### config.mk
export PLATFORM = ihp-sg13g2
export DESIGN_NAME = load_store_unit
export DESIGN_NICKNAME = d
export VERILOG_FILES = /design/src/rtl/load_store_unit.sv
export SDC_FILE = /design/constraint.sdc
export NUM_CORES = 1
export LEC_CHECK = 0
export ABC_AREA = 1
export BUFFER_PORTS_ARGS = -buffer_cell sg13g2_buf_4
export CAP_MARGIN = 20
export CORE_MARGIN = 22
export CORE_UTILIZATION = 50
export CTS_CLUSTER_DIAMETER = 200
export DETAILED_ROUTE_END_ITERATION = 8
export GPL_TIMING_DRIVEN = 0
export MAX_ROUTING_LAYER = Metal4
export PLACE_DENSITY_LB_ADDON = 0.05
export SYNTH_ARGS = -nofsm -noshare
export SYNTH_HDL_FRONTEND = slang
export SYNTH_SLANG_ARGS = --single-unit
### constraint.sdc
create_clock -name clk -period 2.7 [get_ports clk]
set_input_delay 0 -clock clk [delete_from_list [all_inputs] [get_ports clk]]
set_output_delay 0 -clock clk [all_outputs]
set_load 0.02 [all_outputs]
### src/rtl/load_store_unit.sv
// load_store_unit
//   Accepts one load/store request at a time from the execute stage, checks
//   it for illegal encodings, misalignment and out-of-range addresses, issues
//   legal accesses to the data memory for one cycle, collects load data and
//   returns a single response to writeback.
//
// Ports
//   clk, rst            clock, synchronous active-high reset
//   req_valid/ready     request handshake (ready only while idle)
//   req_load/store      access kind
//   req_base/offset     base register and signed 12-bit immediate
//   req_wdata           store data
//   req_funct3          RV32I size/sign code
//   req_rd              destination register tag
//   mem_addr/offset     base and offset presented to the data memory
//   mem_value           store data to the memory
//   mem_funct3          access code to the memory
//   mem_read/write      one-cycle memory strobes
//   mem_data            read data, valid the cycle after mem_read
//   resp_valid/ready    response handshake
//   resp_rd             destination tag of the response
//   resp_data           load result (0 for stores and faults)
//   resp_is_load        response belongs to a load
//   resp_misaligned     misaligned access flag
//   resp_fault          illegal encoding or address range fault flag
module load_store_unit #(
    parameter int unsigned MEMSIZE = 64
) (
    input  logic        clk,
    input  logic        rst,
    input  logic        req_valid,
    output logic        req_ready,
    input  logic        req_load,
    input  logic        req_store,
    input  logic [31:0] req_base,
    input  logic [11:0] req_offset,
    input  logic [31:0] req_wdata,
    input  logic [2:0]  req_funct3,
    input  logic [4:0]  req_rd,
    output logic [31:0] mem_addr,
    output logic [11:0] mem_offset,
    output logic [31:0] mem_value,
    output logic [2:0]  mem_funct3,
    output logic        mem_read,
    output logic        mem_write,
    input  logic [31:0] mem_data,
    output logic        resp_valid,
    input  logic        resp_ready,
    output logic [4:0]  resp_rd,
    output logic [31:0] resp_data,
    output logic        resp_is_load,
    output logic        resp_misaligned,
    output logic        resp_fault
);

    typedef enum logic [1:0] {IDLE, ISSUE, DATA, RESP} state_t;

    state_t      state;

    logic [31:0] ea;
    logic [2:0]  size;
    logic [32:0] ea_end;
    logic        illegal;
    logic        misaligned;
    logic        range_fault;

    // Request checks are evaluated on the live request fields so the
    // fault decision is taken at the accepting edge.
    always_comb begin
        ea = req_base + {{20{req_offset[11]}}, req_offset};
        case (req_funct3[1:0])
            2'd0:    size = 3'd1;
            2'd1:    size = 3'd2;
            default: size = 3'd4;
        endcase
        // 33-bit end address so a wrap past 2^32 still reads as out of range
        ea_end      = {1'b0, ea} + {30'd0, size};
        illegal     = (req_load == req_store)
                   || (req_load  && (req_funct3 == 3'd3 || req_funct3 >= 3'd6))
                   || (req_store && (req_funct3 > 3'd2));
        misaligned  = ((size == 3'd2) && ea[0])
                   || ((size == 3'd4) && (ea[1:0] != 2'b00));
        range_fault = ea_end > 33'(MEMSIZE);
    end

    always_ff @(posedge clk) begin
        if (rst) begin
            state           <= IDLE;
            req_ready       <= 1'b1;
            mem_addr        <= '0;
            mem_offset      <= '0;
            mem_value       <= '0;
            mem_funct3      <= '0;
            mem_read        <= 1'b0;
            mem_write       <= 1'b0;
            resp_valid      <= 1'b0;
            resp_rd         <= '0;
            resp_data       <= '0;
            resp_is_load    <= 1'b0;
            resp_misaligned <= 1'b0;
            resp_fault      <= 1'b0;
        end else begin
            case (state)
                IDLE: begin
                    if (req_valid) begin
                        req_ready    <= 1'b0;
                        resp_rd      <= req_rd;
                        resp_is_load <= req_load;
                        resp_data    <= '0;
                        if (misaligned || illegal || range_fault) begin
                            state           <= RESP;
                            resp_valid      <= 1'b1;
                            resp_misaligned <= misaligned;
                            resp_fault      <= illegal || range_fault;
                        end else begin
                            state           <= ISSUE;
                            resp_misaligned <= 1'b0;
                            resp_fault      <= 1'b0;
                            mem_addr        <= req_base;
                            mem_offset      <= req_offset;
                            mem_value       <= req_wdata;
                            mem_funct3      <= req_funct3;
                            mem_read        <= req_load;
                            mem_write       <= req_store;
                        end
                    end
                end
                ISSUE: begin
                    state      <= DATA;
                    mem_addr   <= '0;
                    mem_offset <= '0;
                    mem_value  <= '0;
                    mem_funct3 <= '0;
                    mem_read   <= 1'b0;
                    mem_write  <= 1'b0;
                end
                DATA: begin
                    // memory already sign/zero extended the read data
                    state      <= RESP;
                    resp_valid <= 1'b1;
                    resp_data  <= resp_is_load ? mem_data : '0;
                end
                RESP: begin
                    if (resp_ready) begin
                        state           <= IDLE;
                        req_ready       <= 1'b1;
                        resp_valid      <= 1'b0;
                        resp_rd         <= '0;
                        resp_data       <= '0;
                        resp_is_load    <= 1'b0;
                        resp_misaligned <= 1'b0;
                        resp_fault      <= 1'b0;
                    end
                end
                default: state <= IDLE;
            endcase
        end
    end

endmodule
==> results of run 1 <==
## report_power, final
| part | switching [mW] | internal (mW) | total (mW) |
|---|---|---|---|
| clock | 0.758 | 1.76 | 2.52 |
| sequential | 0.0497 | 2.67 | 2.72 |
| combinational | 0.631 | 0.638 | 1.27 |
| total | 1.44 | 5.07 | 6.51 |
## metrics by stage
step	util (%)	total power [mW]
floorplan	-	3.28
global placement	66.3	3.65
detailed placement	67.6	3.69
CTS	79.5	6.28
global route	84.4	6.70
finish	84.4	6.51
## cells in the mapped netlist, types with 15 or more instances
master    number
xnor2_1       16
dfrbpq_1     125
nand4_1       15
xor2_1        29
nand2_1      382
buf_1         32
nand3_1       28
o21ai_1       21
nor2_1       106
a22oi_1       24
inv_1        129
nor2b_1       70
a21oi_1       41
## layout by cell type, fill, tap and decap left out, types with 28 or more instances in the layout
cell             n
nor2b_1         64
inv_1          132
buf_8           43
tiehi          125
buf_16          36
dfrbpq_1       125
dlygate4sd3_1  102
nand2_1        286
nand2_2        110
xor2_1          29
nand3_1         28
a21oi_1         40
buf_4          244
nor2_1          85
buf_1           98
## cell families (layout without fill, tap and decap cells)
kind of cell | count (synthesis) | count (layout) | synth area share, %
AO/OA/AOI/OAI | 88 | 88 | 6.06
XOR/XNOR | 45 | 45 | 4.66
flip-flops | 125 | 125 | 43.7
other | 1 | 125 | 0.0518
AND/OR/NAND/NOR | 650 | 650 | 36.4
buffers and inverters | 179 | 661 | 9.12
## final cells by class
class,count,share of cell area (%)
buffer,46,2.76
clock buffer,49,6.42
clock inverter,3,0.0697
inverter,129,3.00
multi-input combinational,783,30.1
sequential,125,26.1
tie,125,3.87
timing repair buffer,434,27.6
## routing by layer
metal	up-vias	global-route usage [%]	routed length, um
Metal2	4067	31.0	24600
Metal3	264	17.6	17300
Metal1	4518	-	-
Metal5	-	-	0
Metal4	0	0.209	1670
## what timing repair did
action	in CTS	in global routing
pin swaps	3	32
resized for setup	16	193
hold buffers	104	0
endpoints found under the hold margin	103	0
setup endpoints to repair	76	81
setup buffers	7	39
## flip-flops by register name, summed over array words and instances (netlist names)
| name | count |
|---|---|
| mem_addr | 32 |
| mem_value | 32 |
| resp_data | 32 |
| mem_offset | 12 |
| resp_rd | 5 |
| mem_funct3 | 3 |
| state | 2 |
| mem_read | 1 |
| mem_write | 1 |
| req_ready | 1 |
| resp_fault | 1 |
| resp_is_load | 1 |
| resp_misaligned | 1 |
| resp_valid | 1 |
## worst reg2reg max path, stage delays in order (launching register included)
cell	delay (ns)
dfrbpq_1	0.20
inv_1	0.07
buf_1	0.20
nand2_1	0.08
buf_1	0.09
nand2_1	0.11
buf_1	0.14
buf_1	0.21
a22oi_1	0.11
nor2_1	0.07
dlygate4sd3_1	0.38
## worst max path at each step
stage	to	slack, ns	start	cells past startpoint
final	mem_value[29]	0.11	req_base[0]	34
after global routing	mem_value[29]	-0.17	req_base[0]	34
after CTS	mem_offset[0]	0.01	req_offset[0]	33
after detailed placement	mem_value[26]	-0.76	req_offset[0]	34
after global placement	mem_addr[10]	-0.30	req_offset[0]	32
after floorplan	mem_offset[0]	0.27	req_offset[0]	31
==> impl_metrics.json, run 1 <==
{
  "outcome": "finished with violations",
  "violations": "fanout limit",
  "final_hold_viol_count": 0,
  "synth_flop_cell": "dfrbpq_1",
  "worst_hold_path.num_cells": 6,
  "clock-sinks": 125,
  "drc_errors": 0,
  "ir_drop_mv": 8.57,
  "routedWlPerCell_um": 25.7,
  "clk_latency_ns": 0.37,
  "yosysUniqueCellTypes": 28,
  "initialDrtViolationCount": 446,
  "maxCapViolCount": 0,
  "io_pins": 245,
  "cts_tree": "done",
  "place_area_sq_um": 18800,
  "fill_cells": 992,
  "crit_buf_inv": 5,
  "final_max_slew_viol_count": 0,
  "hold_slack_ns": 0.0874,
  "multi_input_area_sq_um": 7060,
  "skew_ns": 0.00538,
  "grt_pass1_vias": 8720,
  "cpMaxStageDelayCell": "o21ai_1",
  "num_antenna_cells": 0,
  "tapCellCount": 0,
  "port-buffer-count": 242,
  "die-width_um": 211,
  "r2r_slack_ns": 0.93,
  "regArea_sq_um": 6120,
  "ys_seq_area_share_pct": 43.7,
  "tightest_slew_ns": 0.329,
  "place_congestion": 0.726,
  "hold_path.startpoint": "req_offset[0]",
  "grt_pass1_wl_mm": 60.5,
  "vias": 8849,
  "avgSynthCellArea_sq_um": 12.9,
  "worstPathRequired_ns": 2.93,
  "finalNonFillerCells": 1694,
  "dieArea_sq_um": 44700,
  "crit_type": "primary input to flip-flop",
  "area_growth_pct": 67.3,
  "cts.path.max_buffers": 3,
  "drt-total-wl_mm": 43.5,
  "worstReg2RegEnd": "resp_data[25]",
  "grt_antenna_before_repair": 0,
  "period_share_pct": 96.0,
  "setup-tns-final_ns": 0,
  "drv_fanout": 1,
  "grt_max_degree": 17,
  "reg2reg_from": "state[1]",
  "min_to": "resp_misaligned",
  "worst_slack_ns": 0.108,
  "cp-start-kind": "primary input",
  "p_per_area_nw_per_um2": 278,
  "slew_headroom_pct": 86.9,
  "fmax_mhz": 386,
  "cts_buffers": 49,
  "synth_seq_cells": 125,
  "finalNetCount": 1815,
  "yosysTopAreaCellShare_pct": 43.7,
  "setup_viol": 0,
  "synth.area.top_cells": "dfrbpq_1 (44%), nand2_1 (20%), nor2_1 (5.5%)",
  "overflow": 0,
  "place_hpwl_mm": 28.9,
  "period_minus_slack_ns": 2.59,
  "viasPerCell": 5.22,
  "synthesis.area_sq_um": 14000,
  "die-height_um": 211,
  "rsz0062_at_grt": "yes",
  "clk_pin_slew_worst_paths_ns": 0.03,
  "final_area_sq_um": 23400,
  "critPathMaxFanout": 8,
  "rr_worst_depth": 10,
  "hp-class": "primary input to flip-flop",
  "yosysWarnings": 1,
  "syn_inst": 1088,
  "core_area_sq_um": 27800,
  "cts_root_buffer": "buf_8",
  "dp.cells": 1502,
  "crit_family": "simple AND/OR/NAND/NOR gates",
  "pre_cts_ws_ns": -0.764,
  "p_leak_nw": 532,
  "worst_path_most_repeated_cell": "nand2_2",
  "final_layout_size_suffix_gt1_share_pct": 27.9,
  "drtAntennaViolNets": 0,
  "synth_top_cell_by_area": "dfrbpq_1",
  "cp.arrival_ns": 2.83,
  "endpoint_kind": "flip-flop",
  "htreeDepth": 5,
  "track_usage_pct": 16.4,
  "slowest_delay_ns": 0.17,
  "initial_core_util_pct": 50.4,
  "drt_first_pass_iters": 5,
  "rows": 44
}
Note: power is estimated with default switching activity, not from simulation.
==> run 2, diff against run 1 <==
BUFFER_PORTS_ARGS = unset   (was -buffer_cell sg13g2_buf_4)
CORE_ASPECT_RATIO = 0.5   (was unset)
CORE_MARGIN = unset   (was 22)
DONT_BUFFER_PORTS = 1   (was unset)
==> run 2 against run 1 <==
  * The flow still finishes with violations (fanout limit)
  * Total power decreased by 6.0%
  * Fmax is 2.5% higher
  * Register-to-register slack worse by 0.15 ns
  * Via count down 14%
  * Sequential share of layout area grew 5.5 points
  * Die area down 6.7%
  * Routed wire length shrank 20%
  * Combinational power shrank 35%
  * Cell count shrank 15%
  * Final area decreased by 17%
  * Largest power group unchanged
==> impl_metrics.json, run 2 (synthesis results as in run 1) <==
{
  "outcome": "finished with violations",
  "violations": "fanout limit",
  "cts_buffers": 49,
  "use_metal2_pct": 28.3,
  "final_hold_viol_count": 0,
  "grt_max_degree": 17,
  "place_congestion": 0.694,
  "initialDrtViolationCount": 382,
  "maxCapViolCount": 0,
  "reg_top3": "mem_addr x32, mem_value x32, resp_data x32",
  "slew_headroom_pct": 86.7,
  "rsz0062_at_grt": "yes",
  "fin_total_pwr_mw": 6.12,
  "viasPerCell": 5.25,
  "top_usage_layer": "Metal2",
  "rows": 30,
  "die-width_um": 272,
  "drt-total-wl_mm": 34.8,
  "place_hpwl_mm": 25.8,
  "worst_path_most_repeated_cell": "nand2_2",
  "period_minus_slack_ns": 2.53,
  "cp.arrival_ns": 2.76,
  "cts.path.max_buffers": 3,
  "io_pins": 245,
  "critPathMaxFanout": 8,
  "slowest_delay_ns": 0.15,
  "p_leak_nw": 610,
  "crit_path_start": "req_base[0]",
  "final_layout_size_suffix_gt1_share_pct": 10.2,
  "period_share_pct": 93.6,
  "drc_errors": 0,
  "initial_core_util_pct": 52.3,
  "ir_drop_mv": 3.87,
  "tapCellCount": 0,
  "worst_hold_path.num_cells": 4,
  "pre_cts_ws_ns": -0.776,
  "p_per_area_nw_per_um2": 316,
  "cts_root_buffer": "buf_8",
  "fmax_mhz": 396,
  "layout_commonest_cell": "nand2_1",
  "htreeDepth": 5,
  "worstPathRequired_ns": 2.93,
  "area_growth_pct": 38.1,
  "drv_fanout": 1,
  "hp-class": "primary input to flip-flop",
  "cpMaxStageDelayCell": "o21ai_1",
  "clk_latency_ns": 0.37,
  "setup_viol": 0,
  "cts_tree": "done",
  "vias": 7577,
  "grt_pass1_wl_mm": 52.1,
  "core_area_sq_um": 26800,
  "final_max_slew_viol_count": 0,
  "reg2reg_from": "state[1]",
  "num_antenna_cells": 0,
  "final_util_pct": 72.2,
  "crit_end": "mem_addr[8]",
  "grt_antenna_before_repair": 0,
  "layout_common_cells": "nand2_1 (359), inv_1 (132), dfrbpq_1 (125), tiehi (125), dlygate4sd3_1 (110)",
  "skew_ns": 0.0119,
  "rr_worst_depth": 11,
  "drtAntennaViolNets": 0,
  "clk_pin_slew_worst_paths_ns": 0.03,
  "cp-start-kind": "primary input",
  "overflow": 0,
  "worstReg2RegEnd": "resp_data[14]",
  "dieArea_sq_um": 41700,
  "endpoint_kind": "flip-flop",
  "worst_slack_ns": 0.172,
  "tightest_slew_ns": 0.334,
  "metal3_usage_pct": 15.3,
  "clock-sinks": 125,
  "metal4_usage_pct": 0.777,
  "die-height_um": 153,
  "drt_first_pass_iters": 5,
  "grt_pass1_vias": 7533,
  "place_area_sq_um": 15300,
  "port-buffer-count": 0,
  "routedWlPerCell_um": 24.1,
  "track_usage_pct": 14.8,
  "r2r_slack_ns": 0.78,
  "finalNetCount": 1563,
  "final_area_sq_um": 19300,
  "crit_type": "primary input to flip-flop"
}
==> run 2: cell types whose count changed in the layout (fill, tap and decap cells not counted), sizes merged <==
cell / change
buf: -258
dlygate4sd3: +8
dlygate4sd2: -2
==> run 2: stage by stage <==
stage / hold slack (ns) / setup TNS [ns] / std cells
after floorplan: 0.114 / 0 / 1212
after global placement: 0.116 / -7.38 / 1212
after detailed placement: 0.119 / -45.00 / 1260
after CTS: 0.0102 / 0 / 1425
after global routing: 0.000394 / -1.23 / 1442
final: 0.00600 / 0 / 1442
==> run 2: critical path, delay by kind of cell <==
family / cells / cell delay [ns]
simple gates: 26 / 2.01
compound gates: 1 / 0.15
xor+xnor: 2 / 0.24
buf+inv: 4 / 0.35
==> run 2: power breakdown <==
group / switching (mW) / internal (mW) / total, mW
clock: 0.731 / 1.76 / 2.49
combinational: 0.416 / 0.409 / 0.825
sequential: 0.133 / 2.67 / 2.81
total: 1.28 / 4.84 / 6.12
==> run 2: how the worst min path moves through the flow <==
stage                  from              end  slack (ns)
2_1_floorplan  mem_data[10]    resp_data[10]        0.11
3_3_place_gp   mem_data[10]    resp_data[10]        0.12
3_5_place_dp   mem_data[26]    resp_data[26]        0.12
4_1_cts                 rst  resp_misaligned        0.01
5_1_grt        req_base[30]     mem_addr[18]      0.0004
6_report       req_base[30]     mem_addr[18]       0.006
==> run 2: layout make-up <==
type,instances,area [sq um]
inverter,129,702
multi-input combinational,783,6740
buffer,50,655
clock inverter,3,16.3
sequential,125,6120
fill,1283,7440
clock buffer,49,1500
timing repair buffer,178,2690
tie,125,907
==> run 2: routing by layer <==
metal / up-vias / share of wire [%] / routed length [um]
Metal1: 4012 / - / -
Metal5: - / 0 / 0
Metal2: 3335 / 57 / 19800
Metal4: 0 / 4.9 / 1690
Metal3: 230 / 38 / 13300
==> run 2: repair_timing <==
| action | CTS | global route |
|---|---|---|
| setup buffers | 3 | 17 |
| cloned | 0 | 0 |
| endpoints found under the setup margin | 64 | 77 |
| endpoints found under the hold margin | 104 | 0 |
| gates resized for setup | 9 | 85 |
| pin swaps | 2 | 17 |
| hold buffers | 110 | 0 |
==> run 3, diff against run 2 <==
CTS_BUF_LIST = sg13g2_buf_16   (was unset)
==> run 3 against run 2 <==
  * The flow still finishes with violations (fanout limit)
  * Count of clock-buffer cells in the layout is the same
  * Critical path depth grew 3
  * Flip-flop and latch count is the same
  * Non-clock buffer count shrank 7
  * Global-route usage is essentially flat
  * Clock skew shrank 0.0038 ns
  * Largest cell class unchanged
  * Largest power group is now the clock network
==> impl_metrics.json, run 3 (synthesis results as in run 1) <==
{
  "core_area_sq_um": 26800,
  "tapCellCount": 0,
  "routedWlPerCell_um": 25.0,
  "place_hpwl_mm": 25.8,
  "grt_pass1_wl_mm": 52.2,
  "skew_ns": 0.00817,
  "grt_max_degree": 17,
  "place_congestion": 0.694,
  "drc_errors": 0,
  "violations": "fanout limit",
  "area_growth_pct": 43.5,
  "fill_cells": 1206,
  "comb_power_share_pct": 11.8,
  "tightest_slew_ns": 0.345,
  "layout_commonest_cell": "nand2_1",
  "die-width_um": 272,
  "cts_buffers": 49,
  "switching_share_pct": 20.2,
  "hp-class": "primary input to flip-flop",
  "track_usage_pct": 14.9,
  "p_switching_mw": 1.45,
  "htreeDepth": 5,
  "drt-total-wl_mm": 35.9,
  "clock-sinks": 125,
  "setup_viol": 0,
  "cpMaxStageDelayCell": "nand3_1",
  "maxCapViolCount": 0,
  "final_layout_size_suffix_gt1_share_pct": 11.6,
  "outcome": "finished with violations",
  "rsz0062_at_grt": "yes",
  "initialDrtViolationCount": 450,
  "drv_fanout": 1,
  "initial_core_util_pct": 52.3,
  "cts_tree": "done",
  "power_frac_seq_pct": 39.2,
  "intPower_mw": 5.72,
  "drt_first_pass_iters": 5,
  "endpoint_kind": "flip-flop",
  "setup-tns-final_ns": 0,
  "final_hold_viol_count": 0,
  "cp-start-kind": "primary input",
  "dieArea_sq_um": 41700,
  "critPathMaxFanout": 8,
  "worst_hold_path.num_cells": 4,
  "worstPathRequired_ns": 2.86,
  "rr_worst_depth": 10,
  "final_util_pct": 75.1,
  "r2r_slack_ns": 1.05,
  "worst_path_most_repeated_cell": "nand2_2",
  "viasPerCell": 5.37,
  "num_antenna_cells": 0,
  "cts.path.max_buffers": 3,
  "port-buffer-count": 0,
  "slowest_delay_ns": 0.14,
  "final_max_slew_viol_count": 0,
  "finalNetCount": 1556,
  "fin_total_pwr_mw": 7.17,
  "period_share_pct": 95.6,
  "drtAntennaViolNets": 0,
  "rows": 30,
  "clk_pin_slew_worst_paths_ns": 0.02,
  "grt_pass1_vias": 7495,
  "period_minus_slack_ns": 2.58,
  "multi_input_area_sq_um": 6810,
  "clk_latency_ns": 0.28,
  "regArea_sq_um": 6120,
  "p_leak_nw": 591,
  "cp.arrival_ns": 2.74,
  "die-height_um": 153,
  "grt_antenna_before_repair": 0,
  "fmax_mhz": 388,
  "overflow": 0,
  "p_per_area_nw_per_um2": 357,
  "vias": 7705,
  "layout_common_cells": "nand2_1 (349), inv_1 (132), dfrbpq_1 (125), tiehi (125), dlygate4sd3_1 (100)",
  "slew_headroom_pct": 86.2,
  "reg_top3": "mem_addr x32, mem_value x32, resp_data x32",
  "crit_type": "primary input to flip-flop",
  "io_pins": 245,
  "cts_root_buffer": "buf_16",
  "power_frac_clock_pct": 49.0,
  "ir_drop_mv": 7.84
}
run 3: power by group through the flow:
stage / combinational (mW) / sequential, mW / clock (mW)
after global placement: 0.572 / 2.83 / 0
after floorplan: 0.485 / 2.79 / 0
after CTS: 0.720 / 2.81 / 3.53
after detailed placement: 0.611 / 2.83 / 0
final: 0.846 / 2.81 / 3.51
after global routing: 0.935 / 2.82 / 3.63
run 3: final timing paths:
check,startpoint,end
min,req_base[31],resp_fault
min reg2reg,resp_data[26],resp_data[26]
max reg2reg,state[1],resp_data[23]
max,req_base[0],mem_addr[8]
run 3: repair_timing:
action                                 CTS  global route
hold buffers                           100             0
setup buffers                            4            19
gates cloned                             0             0
setup endpoints to repair               77            79
pin swaps                                3            24
endpoints found under the hold margin  102             0
gates resized for setup                 12           109
run 3: stage by stage:
stage	area (sq um)	setup WS (ns)	instances	hold WS [ns]
2_1_floorplan	14900	0.274	1212	0.114
3_3_place_gp	14900	-0.127	1212	0.116
3_5_place_dp	15300	-0.776	1260	0.119
4_1_cts	19200	0.00687	1416	0.0295
5_1_grt	20100	-0.136	1435	0.0687
6_report	20100	0.119	1435	0.0384
run 3: metal layers:
metal,wire length [um],GRT usage (%)
Metal2,20400,28.5
Metal3,13600,15.3
Metal4,1860,0.673
Metal5,0,-
run 3: layout make-up:
type                            instances  share of cell area [%]
Buffer                                 50                    3.43
Clock buffer                           49                    11.1
Clock inverter                          3                  0.0812
Inverter                              129                    3.49
Multi-Input combinational cell        783                    33.9
Sequential cell                       125                    30.5
Tie cell                              125                    4.51
Timing Repair Buffer                  171                    13.1
run 3: critical path, delay by kind of cell:
kind / cells / cell delay (ns)
buffers and inverters: 4 / 0.33
AO/OA/AOI/OAI: 1 / 0.13
AND/OR/NAND/NOR: 31 / 2.28
